<file path="src/rtl/instr_fetch.sv">
// Instruction fetch unit: PC register, req/ack instruction-memory port, valid/ready output to decode.
// Optional IFETCH_PREDECODE_EN: stall after beq/bne until the branch resolves (no wrong-path fetch).
module instr_fetch #(
    parameter logic [31:0] RESET_PC = 32'h0000_0000
) (
    input  logic        clk,
    input  logic        rst_n,
    output logic        imem_req,
    output logic [31:0] imem_addr,
    input  logic        imem_ack,
    input  logic [31:0] imem_rdata,
    output logic        instr_valid,
    input  logic        instr_ready,
    output logic [31:0] instr,
    output logic [5:0]  opcode,
    output logic [31:0] pc_out,
    input  logic        br_valid,
    input  logic        br_taken,
    input  logic [31:0] br_target,
    output logic [1:0]  dbg_state
);

    // Handshakes: a memory word transfers on a cycle with imem_req && imem_ack;
    // an instruction transfers to decode on a cycle with instr_valid && instr_ready.
    typedef enum logic [1:0] {
        IDLE  = 2'd0,
        FETCH = 2'd1,
        HOLD  = 2'd2
`ifdef IFETCH_PREDECODE_EN
        , WAIT_BR = 2'd3
`endif
    } state_e;

    state_e      state_q, state_d;
    logic [31:0] pc_q, pc_d;
    logic [31:0] instr_q, instr_d;
    logic [31:0] pc_out_q, pc_out_d;
    logic        valid_q, valid_d;
    logic        redirect;
    logic [31:0] target_word;
    logic        unused_target_bits;

    assign target_word        = {br_target[31:2], 2'b00};
    assign unused_target_bits = ^br_target[1:0];
    assign redirect           = br_valid && br_taken && (state_q != IDLE);

`ifdef IFETCH_PREDECODE_EN
    logic is_branch;
    // beq = 000100, bne = 000101
    assign is_branch = (instr_q[31:27] == 5'b00010);
`endif

    always_ff @(posedge clk or negedge rst_n) begin
        if (!rst_n) begin
            state_q  <= IDLE;
            pc_q     <= RESET_PC;
            instr_q  <= 32'd0;
            pc_out_q <= 32'd0;
            valid_q  <= 1'b0;
        end else begin
            state_q  <= state_d;
            pc_q     <= pc_d;
            instr_q  <= instr_d;
            pc_out_q <= pc_out_d;
            valid_q  <= valid_d;
        end
    end

    always_comb begin
        state_d  = state_q;
        pc_d     = pc_q;
        instr_d  = instr_q;
        pc_out_d = pc_out_q;
        valid_d  = valid_q;
        case (state_q)
            IDLE: state_d = FETCH;
            FETCH: begin
                // A same-cycle redirect wins: the returned word is wrong-path.
                if (imem_ack && !redirect) begin
                    instr_d  = imem_rdata;
                    pc_out_d = pc_q;
                    pc_d     = pc_q + 32'd4;
                    valid_d  = 1'b1;
                    state_d  = HOLD;
                end
            end
            HOLD: begin
                if (valid_q && instr_ready) begin
                    valid_d = 1'b0;
                    state_d = FETCH;
`ifdef IFETCH_PREDECODE_EN
                    if (is_branch) state_d = WAIT_BR;
`endif
                end
            end
`ifdef IFETCH_PREDECODE_EN
            WAIT_BR: begin
                if (br_valid) state_d = FETCH;
            end
`endif
            default: state_d = FETCH;
        endcase
        // Redirect applies after any same-cycle decode handshake has been counted.
        if (redirect) begin
            pc_d    = target_word;
            valid_d = 1'b0;
            state_d = FETCH;
        end
    end

    assign imem_req    = (state_q == FETCH);
    assign imem_addr   = pc_q;
    assign instr_valid = valid_q;
    assign instr       = instr_q;
    assign opcode      = instr_q[31:26];
    assign pc_out      = pc_out_q;
    assign dbg_state   = state_q;

endmodule
</file>
<file path="config.mk">
export PLATFORM = asap7
export DESIGN_NAME = instr_fetch
export DESIGN_NICKNAME = d
export VERILOG_FILES = /design/src/rtl/instr_fetch.sv
export SDC_FILE = /design/constraint.sdc
export NUM_CORES = 1
export LEC_CHECK = 0
export ABC_AREA = 1
export BUFFER_PORTS_ARGS = -buffer_cell BUFx2_ASAP7_75t_R
export CORE_UTILIZATION = 39
export CORNER = TC
export DETAILED_ROUTE_END_ITERATION = 7
export PLACE_DENSITY = 0.68
export REMOVE_ABC_BUFFERS = 1
export SLEW_MARGIN = 20
export SYNTH_ARGS = -nofsm -noshare
export SYNTH_HDL_FRONTEND = slang
export SYNTH_SLANG_ARGS = --single-unit
</file>
<file path="constraint.sdc">
# times in ps, capacitances in fF
create_clock -name clk -period 535 [get_ports clk]
set_clock_uncertainty 15 [all_clocks]
set_input_delay 80.25 -clock clk [delete_from_list [all_inputs] [get_ports clk]]
set_output_delay 80.25 -clock clk [all_outputs]
set_load 3 [all_outputs]
</file>
==> summary.md, run 1 <==
| Metric | Value |
|---|---|
| Run status | finished, final reports clean |
| Crit. End Element | flip-flop |
| TritonCTS Buffers | 9 |
| Die height | 16.5 um |
| Leak | 62.9 nW |
| Yosys Warn Count | 1 |
| Antenna Nets Post-Route | 0 |
| Vias | 5985 |
| Synthesized instance count | 616 |
| Initial drt markers | 103 |
| Number of fill cells in the layout | 1203 |
| CP Launch Type | flip-flop |
| Full die area | 272 um^2 |
| Wl on M2 | 707 um |
| Min-Delay Path Class | in2async |
| Root Buffer | BUFx4 |
| Vias in the first global route | 5686 |
| Post-place instance area | 98.2 um^2 |
| Average cell area after synthesis | 0.133 um^2 |
| Sequential-to-total area share from yosys stat | 0.439 |
| Post-CTS Setup Bufs | 0 |
| Final Max Slew Viols | 0 |
| CTS tree | done |
| Detail Placement HPWL | 1.39 mm |
| Fmax | 2380 MHz |
| Worst EP arrival | 466 ps |
| Number of sinks on the clock net | 95 |
| Final hold vios | 0 |
| CP required | 582 ps |
| RSZ-0062 raised after global routing | false |
| Rel. slew slack | 0.525 |
| Setup Viol. Count Final | 0 |
| Die width | 16.5 um |
| Top Layer Used | M5 |
| Routed wl M4 | 191 um |
| Core Box Area | 207 um^2 |
| Min Tclk post-route | 420 ps |
| CTS hold repair buffers | 0 |
| GPL Wtd Cong | 0.549 |
| Grt total ovfl | 0 |
| Share of cells above drive strength 1 | 0.280 |
| DRT Pass-1 Iters | 4 |
| Drt wl/cell | 1.93 um |
| Clk pin slew, worst setup/hold paths | 28 ps |
| # resized after CTS | 0 |
| Post-DR vias/cell | 6.19 |
| I/O Pins | 176 |
| Total routed wirelength | 1.87 mm |
| Commonest non-fill, non-tap cell in the layout | BUFx2 |
| Setup CP Type | reg2reg |
| Initial Utilization | 0.396 |
| Worst-path fanout max | 56 |
| Peak supply drop | 3.00 mV |
| CTS Buffer Depth | 2 |
| Commonest non-fill, non-tap cells in the layout | BUFx2 (168), INVx1 (107), DFFASRHQNx1 (95), TIEHIx1 (95), NOR2x1 (74) |
| Rows | 53 |
| Drt drc | 0 |
| Aggregate global-route resource usage | 0.0854 |
| First-pass GRT wire length | 2.89 mm |
| H-tree depth | 3 |
| Yosys reg bits | 95 |
| Setup TNS | 0 ps |
| Mapped Area | 82.0 um^2 |
| Post-synth cell types | 31 |
| Largest net degree at the start of global routing | 57 |
| Area Overhead vs Synth | 21.7% |
| Worst slew pin tran | 152 ps |
| N_diodes | 0 |
| WL M3 | 841 um |
| Layout Nets | 927 |
| Port bufs | 169 |
| Period Utilization, post-route | 0.785 |
| Final instance area | 99.8 um^2 |
| Max cap viols | 0 |
| Clk Latency, worst-skew pair | 66 ps |
| Power per cell area | 11500 nW/um^2 |
-- power breakdown --
group	internal, W	leakage [nW]	switching (W)
clock	0.0000483	2.03	0.0000740
sequential	0.000341	16.3	0.0000727
combinational	0.000235	44.6	0.000373
total	0.000624	62.9	0.000519
-- kinds of logic (layout without fill, tap and decap cells) --
| kind of cell | after synthesis | count (layout) | synth area share |
|---|---|---|---|
| simple gates | 238 | 238 | 0.284 |
| other cells | 2 | 99 | 0.00107 |
| compound gates | 125 | 125 | 0.158 |
| flops | 95 | 95 | 0.439 |
| buf+inv | 153 | 301 | 0.112 |
| xor+xnor | 3 | 3 | 0.00586 |
-- worst max-delay path, cell delays in order, from the launching register on --
cell and delay [ps]:
DFFASRHQNx1 84, NAND2x1 70, NAND2x2 33, NAND2x2 48
BUFx6f 49, NOR2x1 39, AO21x1 29
-- through the flow --
step | utilization | setup slack [ps] | std cells | hold WS [ps] | power [W]
2_1_floorplan | - | -53.8 | 672 | 41.2 | 0.000854
3_3_place_gp | 0.474 | 144 | 952 | 42.6 | 0.00103
6_report | 0.482 | 115 | 967 | 11.2 | 0.00114
5_1_grt | 0.482 | 109 | 967 | 8.63 | 0.00119
4_1_cts | 0.482 | 139 | 967 | 11.7 | 0.00115
3_5_place_dp | 0.474 | 142 | 952 | 43.2 | 0.00103
-- flip-flops by register name, summed over array words and instances, names as in the netlist --
name,flops
dbg_state,2
instr_valid,1
pc_out,30
imem_addr,30
instr,32
-- final timing paths --
kind | startpoint | slack, ps | end | cells after the start
max | dbg_state[0]$_DFFE_PN0P_ | 115 | pc_out[25]$_DFFE_PN0P_ | 6
min | rst_n | 11 | pc_out[27]$_DFFE_PN0P_ | 1
max reg2reg | dbg_state[0]$_DFFE_PN0P_ | 115 | pc_out[25]$_DFFE_PN0P_ | 6
min reg2reg | pc_out[27]$_DFFE_PN0P_ | 42 | pc_out[27]$_DFFE_PN0P_ | 1
max in group asynchronous | rst_n | 389 | pc_out[30]$_DFFE_PN0P_ | 2
min in group clk | br_target[15] | 15 | imem_addr[15]$_DFFE_PN0P_ | 3
-- cell usage after synthesis (all sizes together) --
library cell    n  area, um^2
AOI21          19        2.22
AO32            1       0.117
DFFASRHQN      95        36.0
NOR2           87        8.37
OAI21          14        1.63
NAND3          14        2.25
NAND2          67        6.27
XOR2            3       0.481
AND2           13        1.14
OA211           2       0.233
OR2             4       0.350
INV           112        5.02
BUF            41        4.16
AOI221          3       0.612
NOR3            4       0.642
OR3             5       0.437
AND3           44        3.85
OA21            5       0.510
AOI211          2       0.350
TIELO           1      0.0437
AOI22           7        1.02
TIEHI           1      0.0437
AO21           72        6.30
-- layout make-up --
type,instances,area (um^2),share of cell area
Multi-Input combinational cell,366,36.8,0.368
Inverter,112,5.02,0.0502
Tie cell,99,4.33,0.0434
Timing Repair Buffer,174,12.9,0.130
Clock inverter,4,0.350,0.00351
Clock buffer,11,1.30,0.0130
Tap cell,106,3.09,0.0310
Sequential cell,95,36.0,0.361
-- layer usage --
metal | GRT usage | vias up
M1 | - | 2289
M4 | 0.0286 | 119
M7 | 0 | -
M3 | 0.160 | 351
M2 | 0.195 | 3226
M5 | 0.0383 | 0
M6 | 0 | 0
Note: power is estimated with default switching activity, not from simulation.
==> run 2, diff against run 1 <==
--- a/config.mk
+++ b/config.mk
@@ -10,7 +10,7 @@
 export CORE_UTILIZATION = 39
 export CORNER = TC
 export DETAILED_ROUTE_END_ITERATION = 7
-export PLACE_DENSITY = 0.68
+export PLACE_DENSITY = 0.71
 export REMOVE_ABC_BUFFERS = 1
 export SLEW_MARGIN = 20
 export SYNTH_ARGS = -nofsm -noshare
==> constraint.sdc (replaced) <==
# times in ps, capacitances in fF
create_clock -name clk -period 360 [get_ports clk]
set_clock_uncertainty 15 [all_clocks]
set_input_delay 54 -clock clk [delete_from_list [all_inputs] [get_ports clk]]
set_output_delay 54 -clock clk [all_outputs]
set_load 3 [all_outputs]
==> run 2 against run 1 <==
Effect of this change: sequential cell count is the same; fmax is 21% higher; setup slack worse by 100 ps; core utilization increased by 2.5 points; final cell count increased by 6.7%; combinational power up 55%; sequential share of layout area is 1.8 points lower; largest cell class unchanged; die area unchanged; sequential power is 47% higher.
==> summary.md, run 2 (synthesis results as in run 1) <==
| Metric | Value |
|---|---|
| Cell chain of the critical path | NAND2x1 -> NAND2x2 -> BUFx3 -> INVx2 -> AO21x1 -> AO21x1 -> OAI21x1 |
| Max cap viols | 0 (unchanged) |
| Commonest non-fill, non-tap cells in the layout | BUFx2 (220), INVx1 (107), DFFASRHQNx1 (95), TIEHIx1 (95), NOR2x1 (74) |
| Initial Utilization | 0.396 (unchanged) |
| Post-CTS Setup Bufs | 0 (unchanged) |
| Die width | 16.5 um (unchanged) |
| Total routed wirelength | 1.92 mm (+2.7%) |
| Area Overhead vs Synth | 28.0% |
| CP required | 394 ps (-188 ps) |
| Slowest library cell on the worst path | DFFASRHQNx1 |
| Fmax | 2890 MHz (+21%) |
| Peak supply drop | 4.15 mV (+38%) |
| GPL Wtd Cong | 0.552 (+0.47%) |
| Worst EP arrival | 380 ps (-86 ps) |
| Wl on M2 | 724 um (+2.4%) |
| Aggregate global-route resource usage | 0.0873 (+0.00188) |
| Final instance area | 105 um^2 (+5.2%) |
| Grt total ovfl | 0 (unchanged) |
| Drt wl/cell | 1.86 um (-3.7%) |
| I/O Pins | 176 (unchanged) |
| Hold slack | 3.67 ps (-7.55 ps) |
| Power per cell area | 16500 nW/um^2 (+44%) |
| Share of cells above drive strength 1 | 0.330 (+0.0505) |
| Die height | 16.5 um (unchanged) |
| Setup WS pre-CTS | 18.8 ps (-124 ps) |
| # resized after CTS | 0 (unchanged) |
| Final Power | 0.00173 W (+52%) |
| Clk pin slew, worst setup/hold paths | 29 ps (about the same) |
| Worst Setup SP | dbg_state[0]$_DFFE_PN0P_ |
| Antenna Nets Post-Route | 0 (unchanged) |
| Layout Nets | 991 (+6.9%) |
| H-tree depth | 3 (unchanged) |
| Crit. End Element | flip-flop |
| CTS Buffer Depth | 2 (unchanged) |
| Number of sinks on the clock net | 95 (unchanged) |
| Port bufs | 169 (unchanged) |
| Setup TNS | 0 ps (unchanged) |
| Rel. slew slack | 0.531 (+0.00659) |
| Commonest non-fill, non-tap cell in the layout | BUFx2 |
| Rows | 53 (unchanged) |
| Worst r2r src | dbg_state[0]$_DFFE_PN0P_ |
| Core Box Area | 207 um^2 (unchanged) |
| Final hold vios | 0 (unchanged) |
| CTS hold repair buffers | 52 (+52) |
| WL M3 | 889 um (+5.7%) |
| Worst slew pin tran | 150 ps (-2.11 ps) |
| Period Utilization, post-route | 0.961 (+0.176) |
| Min Tclk post-route | 346 ps (-74.0 ps) |
| Setup CP Type | reg2reg |
| Vias in the first global route | 5999 (+5.5%) |
| Post-DR vias/cell | 6.14 (-0.77%) |
| Number of flip-flops under the largest register name | 32 (unchanged) |
| TritonCTS Buffers | 9 (unchanged) |
| Final Max Slew Viols | 0 (unchanged) |
| DRT Pass-1 Iters | 3 (-1) |
| Detail Placement HPWL | 1.47 mm (+5.9%) |
| Crit-path max cell delay | 82 ps (about the same) |
| Drt drc | 0 (unchanged) |
| CP dominant cell by count | AO21x1 |
| Setup Viol. Count Final | 0 (unchanged) |
| Initial drt markers | 111 (+7.8%) |
| Clk Latency, worst-skew pair | 67 ps (about the same) |
| CP Launch Type | flip-flop |
| Leak | 68.3 nW (+8.5%) |
| N_diodes | 0 (unchanged) |
| Worst-path fanout max | 17 (-70%) |
| First-pass GRT wire length | 2.97 mm (+2.8%) |
| Root Buffer | BUFx4 |
| Routed wl M4 | 173 um (-9.4%) |
| Run status | finished, final reports clean |
| CTS tree | done |
| Largest net degree at the start of global routing | 41 (-28%) |
| Post-place instance area | 99.3 um^2 (+1.1%) |
| Number of fill cells in the layout | 1184 (-1.6%) |
| Final WS setup | 14.2 ps (-101 ps) |
| RSZ-0062 raised after global routing | false |
| Min-Delay Path Class | in2async |
| Vias | 6338 (+5.9%) |
| Full die area | 272 um^2 (unchanged) |
==> run 2: cell types whose count changed in the layout (fill, tap and decap cells not counted), sizes merged <==
cell	previous run	this run
CKINVDC	0	1
BUF	185	249
==> run 2: power breakdown <==
part           switching, W  internal (W)  total (W)
Combinational      0.000569      0.000369   0.000938
Sequential         0.000101      0.000507   0.000608
Clock              0.000114     0.0000738   0.000188
Total              0.000784      0.000950    0.00173
==> run 2: worst paths after layout <==
path,to,slack (ps),cells after the start
max reg2reg,imem_addr[6]$_DFFE_PN0P_,14,7
min reg2reg,pc_out[19]$_DFFE_PN0P_,42,1
max,imem_addr[6]$_DFFE_PN0P_,14,7
min,imem_addr[10]$_DFFE_PN0P_,4,2
min in group clk,imem_addr[18]$_DFFE_PN0P_,5,4
max in group asynchronous,imem_addr[3]$_DFFE_PN0P_,233,3
==> run 2: per-layer routing <==
metal / vias to the layer above / part of all wire / GRT usage
M7: - / 0 / 0
M6: 0 / 0 / 0
M5: 0 / 0.069 / 0.0392
M4: 117 / 0.090 / 0.0276
M3: 343 / 0.46 / 0.168
M2: 3460 / 0.38 / 0.196
M1: 2418 / - / -
==> run 2: final cells by class <==
cell class / count / area (um^2) / area share
clock inverters: 5 / 0.671 / 0.00639
inverters: 112 / 5.02 / 0.0478
clock buffers: 11 / 1.30 / 0.0124
multi-input cells: 366 / 36.8 / 0.350
repair buffers: 238 / 17.8 / 0.170
flip-flops and latches: 95 / 36.0 / 0.343
tie cells: 99 / 4.33 / 0.0412
well taps: 106 / 3.09 / 0.0294
==> run 2: worst max-delay path: cells and delay by family, from the launching register on <==
family	cells	cell delay [ps]
buffers and inverters	2	95
AOI/OAI and AO/OA	3	72
and+or+nand+nor	2	55
DFF	1	82
==> run 2: stage by stage <==
stage	std cells	utilization
finish	1032	0.507
global route	1032	0.507
detailed placement	964	0.479
global placement	964	0.479
floorplan	672	-
CTS	1032	0.507
==> run 3, diff against run 2 <==
==> constraint.sdc (replaced) <==
# times in ps, capacitances in fF
create_clock -name clk -period 360 [get_ports clk]
set_clock_uncertainty 15 [all_clocks]
set_input_delay 54 -clock clk [delete_from_list [all_inputs] [get_ports clk]]
set_output_delay 54 -clock clk [all_outputs]
set_load 1 [all_outputs]
==> run 3 against run 2 <==
Effect of this change: combinational power decreased by 14%; hold slack better by 1.6 ps; clock power about the same; setup slack better by 3.2 ps; sequential share of layout area barely moved; critical path type unchanged; largest cell class unchanged; largest power group unchanged; highest routed layer unchanged.
==> summary.md, run 3 (synthesis results as in run 1) <==
| Metric | Value |
|---|---|
| Initial drt markers | 89 (-20%) |
| Setup CP Type | reg2reg |
| Power per cell area | 15300 nW/um^2 (-7.5%) |
| Finished Core Util | 0.507 (about the same) |
| Hold slack | 5.22 ps (+1.55 ps) |
| Leak | 68.2 nW (-0.13%) |
| Post-DR vias/cell | 6.11 (-0.58%) |
| RSZ-0062 raised after global routing | false |
| CP required | 394 ps (about the same) |
| Min-Delay Path Class | in2reg |
| Root Buffer | BUFx4 |
| Run status | finished, final reports clean |
| Clk pin slew, worst setup/hold paths | 29 ps (about the same) |
| CP Launch Type | flip-flop |
| Number of sinks on the clock net | 95 (unchanged) |
| Commonest non-fill, non-tap cells in the layout | BUFx2 (221), INVx1 (107), DFFASRHQNx1 (95), TIEHIx1 (95), NOR2x1 (74) |
| H-tree depth | 3 (unchanged) |
| Final Power | 0.00160 W (-7.5%) |
| Drt drc | 0 (unchanged) |
| Post-CTS Setup Bufs | 0 (unchanged) |
| GR peak layer | M2 |
| Period Utilization, post-route | 0.952 (-0.00880) |
| Number of fill cells in the layout | 1178 (-0.51%) |
| Rows | 53 (unchanged) |
| Total routed wirelength | 1.90 mm (-0.88%) |
| Fmax | 2920 MHz (+0.92%) |
| CTS tree | done |
| Largest net degree at the start of global routing | 41 (unchanged) |
| Aggregate global-route resource usage | 0.0863 (-0.000946) |
| Share of cells above drive strength 1 | 0.330 (unchanged) |
| Antenna Nets Post-Route | 0 (unchanged) |
| Crit. End Element | flip-flop |
| Vias in the first global route | 6005 (+0.10%) |
| Detail Placement HPWL | 1.45 mm (-1.5%) |
| GPL Wtd Cong | 0.550 (-0.29%) |
| Grt total ovfl | 0 (unchanged) |
| R2R Setup Slk | 17 ps (+3 ps) |
| Final Max Slew Viols | 0 (unchanged) |
| Rel. slew slack | 0.530 (-0.00106) |
| First-pass GRT wire length | 2.95 mm (-0.67%) |
| Worst r2r src | dbg_state[0]$_DFFE_PN0P_ |
| Worst-path fanout max | 17 (unchanged) |
| Clk Latency, worst-skew pair | 67 ps (about the same) |
| Area Overhead vs Synth | 28.0% (about the same) |
| CTS Buffer Depth | 2 (unchanged) |
| Worst Hold End | imem_addr[18]$_DFFE_PN0P_ |
| Die width | 16.5 um (unchanged) |
| Path depth of the worst reg2reg path | 7 (unchanged) |
| Peak supply drop | 3.39 mV (-18%) |
| Final hold vios | 0 (unchanged) |
| Number of flip-flops under the largest register name | 32 (unchanged) |
| DRT Pass-1 Iters | 4 (+1) |
| Core Box Area | 207 um^2 (unchanged) |
| Global Route M2 Usage | 0.193 (-0.00326) |
| Min Tclk post-route | 343 ps (-3.17 ps) |
| Port bufs | 169 (unchanged) |
| Die height | 16.5 um (unchanged) |
| Drt wl/cell | 1.84 um (-0.88%) |
| M4 Use GR | 0.0240 (-0.00352) |
| Full die area | 272 um^2 (unchanged) |
| Vias | 6301 (-0.58%) |
| Setup Viol. Count Final | 0 (unchanged) |
| TritonCTS Buffers | 9 (unchanged) |
| Initial Utilization | 0.396 (unchanged) |
| Layout Nets | 991 (unchanged) |
| Hold-critical path depth | 4 |
| M3 usage | 0.172 (+0.00406) |
| Worst hold start | br_target[18] |
| Worst slew pin tran | 150 ps (+0.340 ps) |
| N_diodes | 0 (unchanged) |
| Max cap viols | 0 (unchanged) |
| I/O Pins | 176 (unchanged) |
| Worst EP arrival | 377 ps (-3 ps) |
| Reg-to-Reg End | imem_addr[6]$_DFFE_PN0P_ |
| Commonest non-fill, non-tap cell in the layout | BUFx2 |
run 3: cell types whose count changed in the layout (fill, tap and decap cells not counted):
cell | before | now
BUFx10 | 1 | 0
BUFx8 | 1 | 2
INVx4 | 1 | 2
BUFx3 | 14 | 13
BUFx2 | 220 | 221
INVx3 | 5 | 4
run 3: worst max path at each step:
stage / start / endpoint / cells after the start / slack (ps)
final: dbg_state[0]$_DFFE_PN0P_ / imem_addr[6]$_DFFE_PN0P_ / 7 / 17
after global routing: dbg_state[0]$_DFFE_PN0P_ / imem_addr[6]$_DFFE_PN0P_ / 7 / 5
after CTS: dbg_state[0]$_DFFE_PN0P_ / imem_addr[6]$_DFFE_PN0P_ / 7 / 19
after detailed placement: dbg_state[0]$_DFFE_PN0P_ / imem_addr[6]$_DFFE_PN0P_ / 7 / 21
after global placement: dbg_state[0]$_DFFE_PN0P_ / imem_addr[6]$_DFFE_PN0P_ / 7 / 23
after floorplan: dbg_state[0]$_DFFE_PN0P_ / imem_addr[10]$_DFFE_PN0P_ / 7 / -228
run 3: through the flow:
step	setup slack, ps	TNS, ps	instances	area (um^2)
after floorplan	-228	-15286	672	82.1
after global placement	23.4	0	963	99.2
after detailed placement	21.0	0	963	99.2
after CTS	18.7	0	1031	105
after global routing	5.34	0	1032	105
final	17.3	0	1032	105
run 3: cell type report:
class | count | area, um^2 | area share
clock buffers | 11 | 1.27 | 0.0121
tie cells | 99 | 4.33 | 0.0412
repair buffers | 238 | 17.8 | 0.170
inverters | 112 | 5.02 | 0.0478
clock inverters | 5 | 0.685 | 0.00653
flip-flops and latches | 95 | 36.0 | 0.343
well taps | 106 | 3.09 | 0.0294
multi-input cells | 366 | 36.8 | 0.350
run 3: routing by layer:
metal,vias up,routed length (um)
M1,2418,-
M2,3396,714
M3,368,897
M4,119,175
M5,0,116
M6,0,0
M7,-,0
run 3: repair_timing:
item                       4_1_cts  5_1_grt
hold endpoints to repair        88        1
gates resized for setup          0        0
hold buffers                    52        1
setup endpoints to repair        0        0
run 3: power by group:
group	switching [W]	internal, W
registers	0.000104	0.000507
logic	0.000442	0.000364
clock network	0.000115	0.0000717
run 3: critical path, stage by stage, from the launching register on:
cell	delay [ps]
DFFASRHQNx1	82
NAND2x1	26
NAND2x2	29
BUFx3	40
INVx2	54
AO21x1	36
AO21x1	24
OAI21x1	12
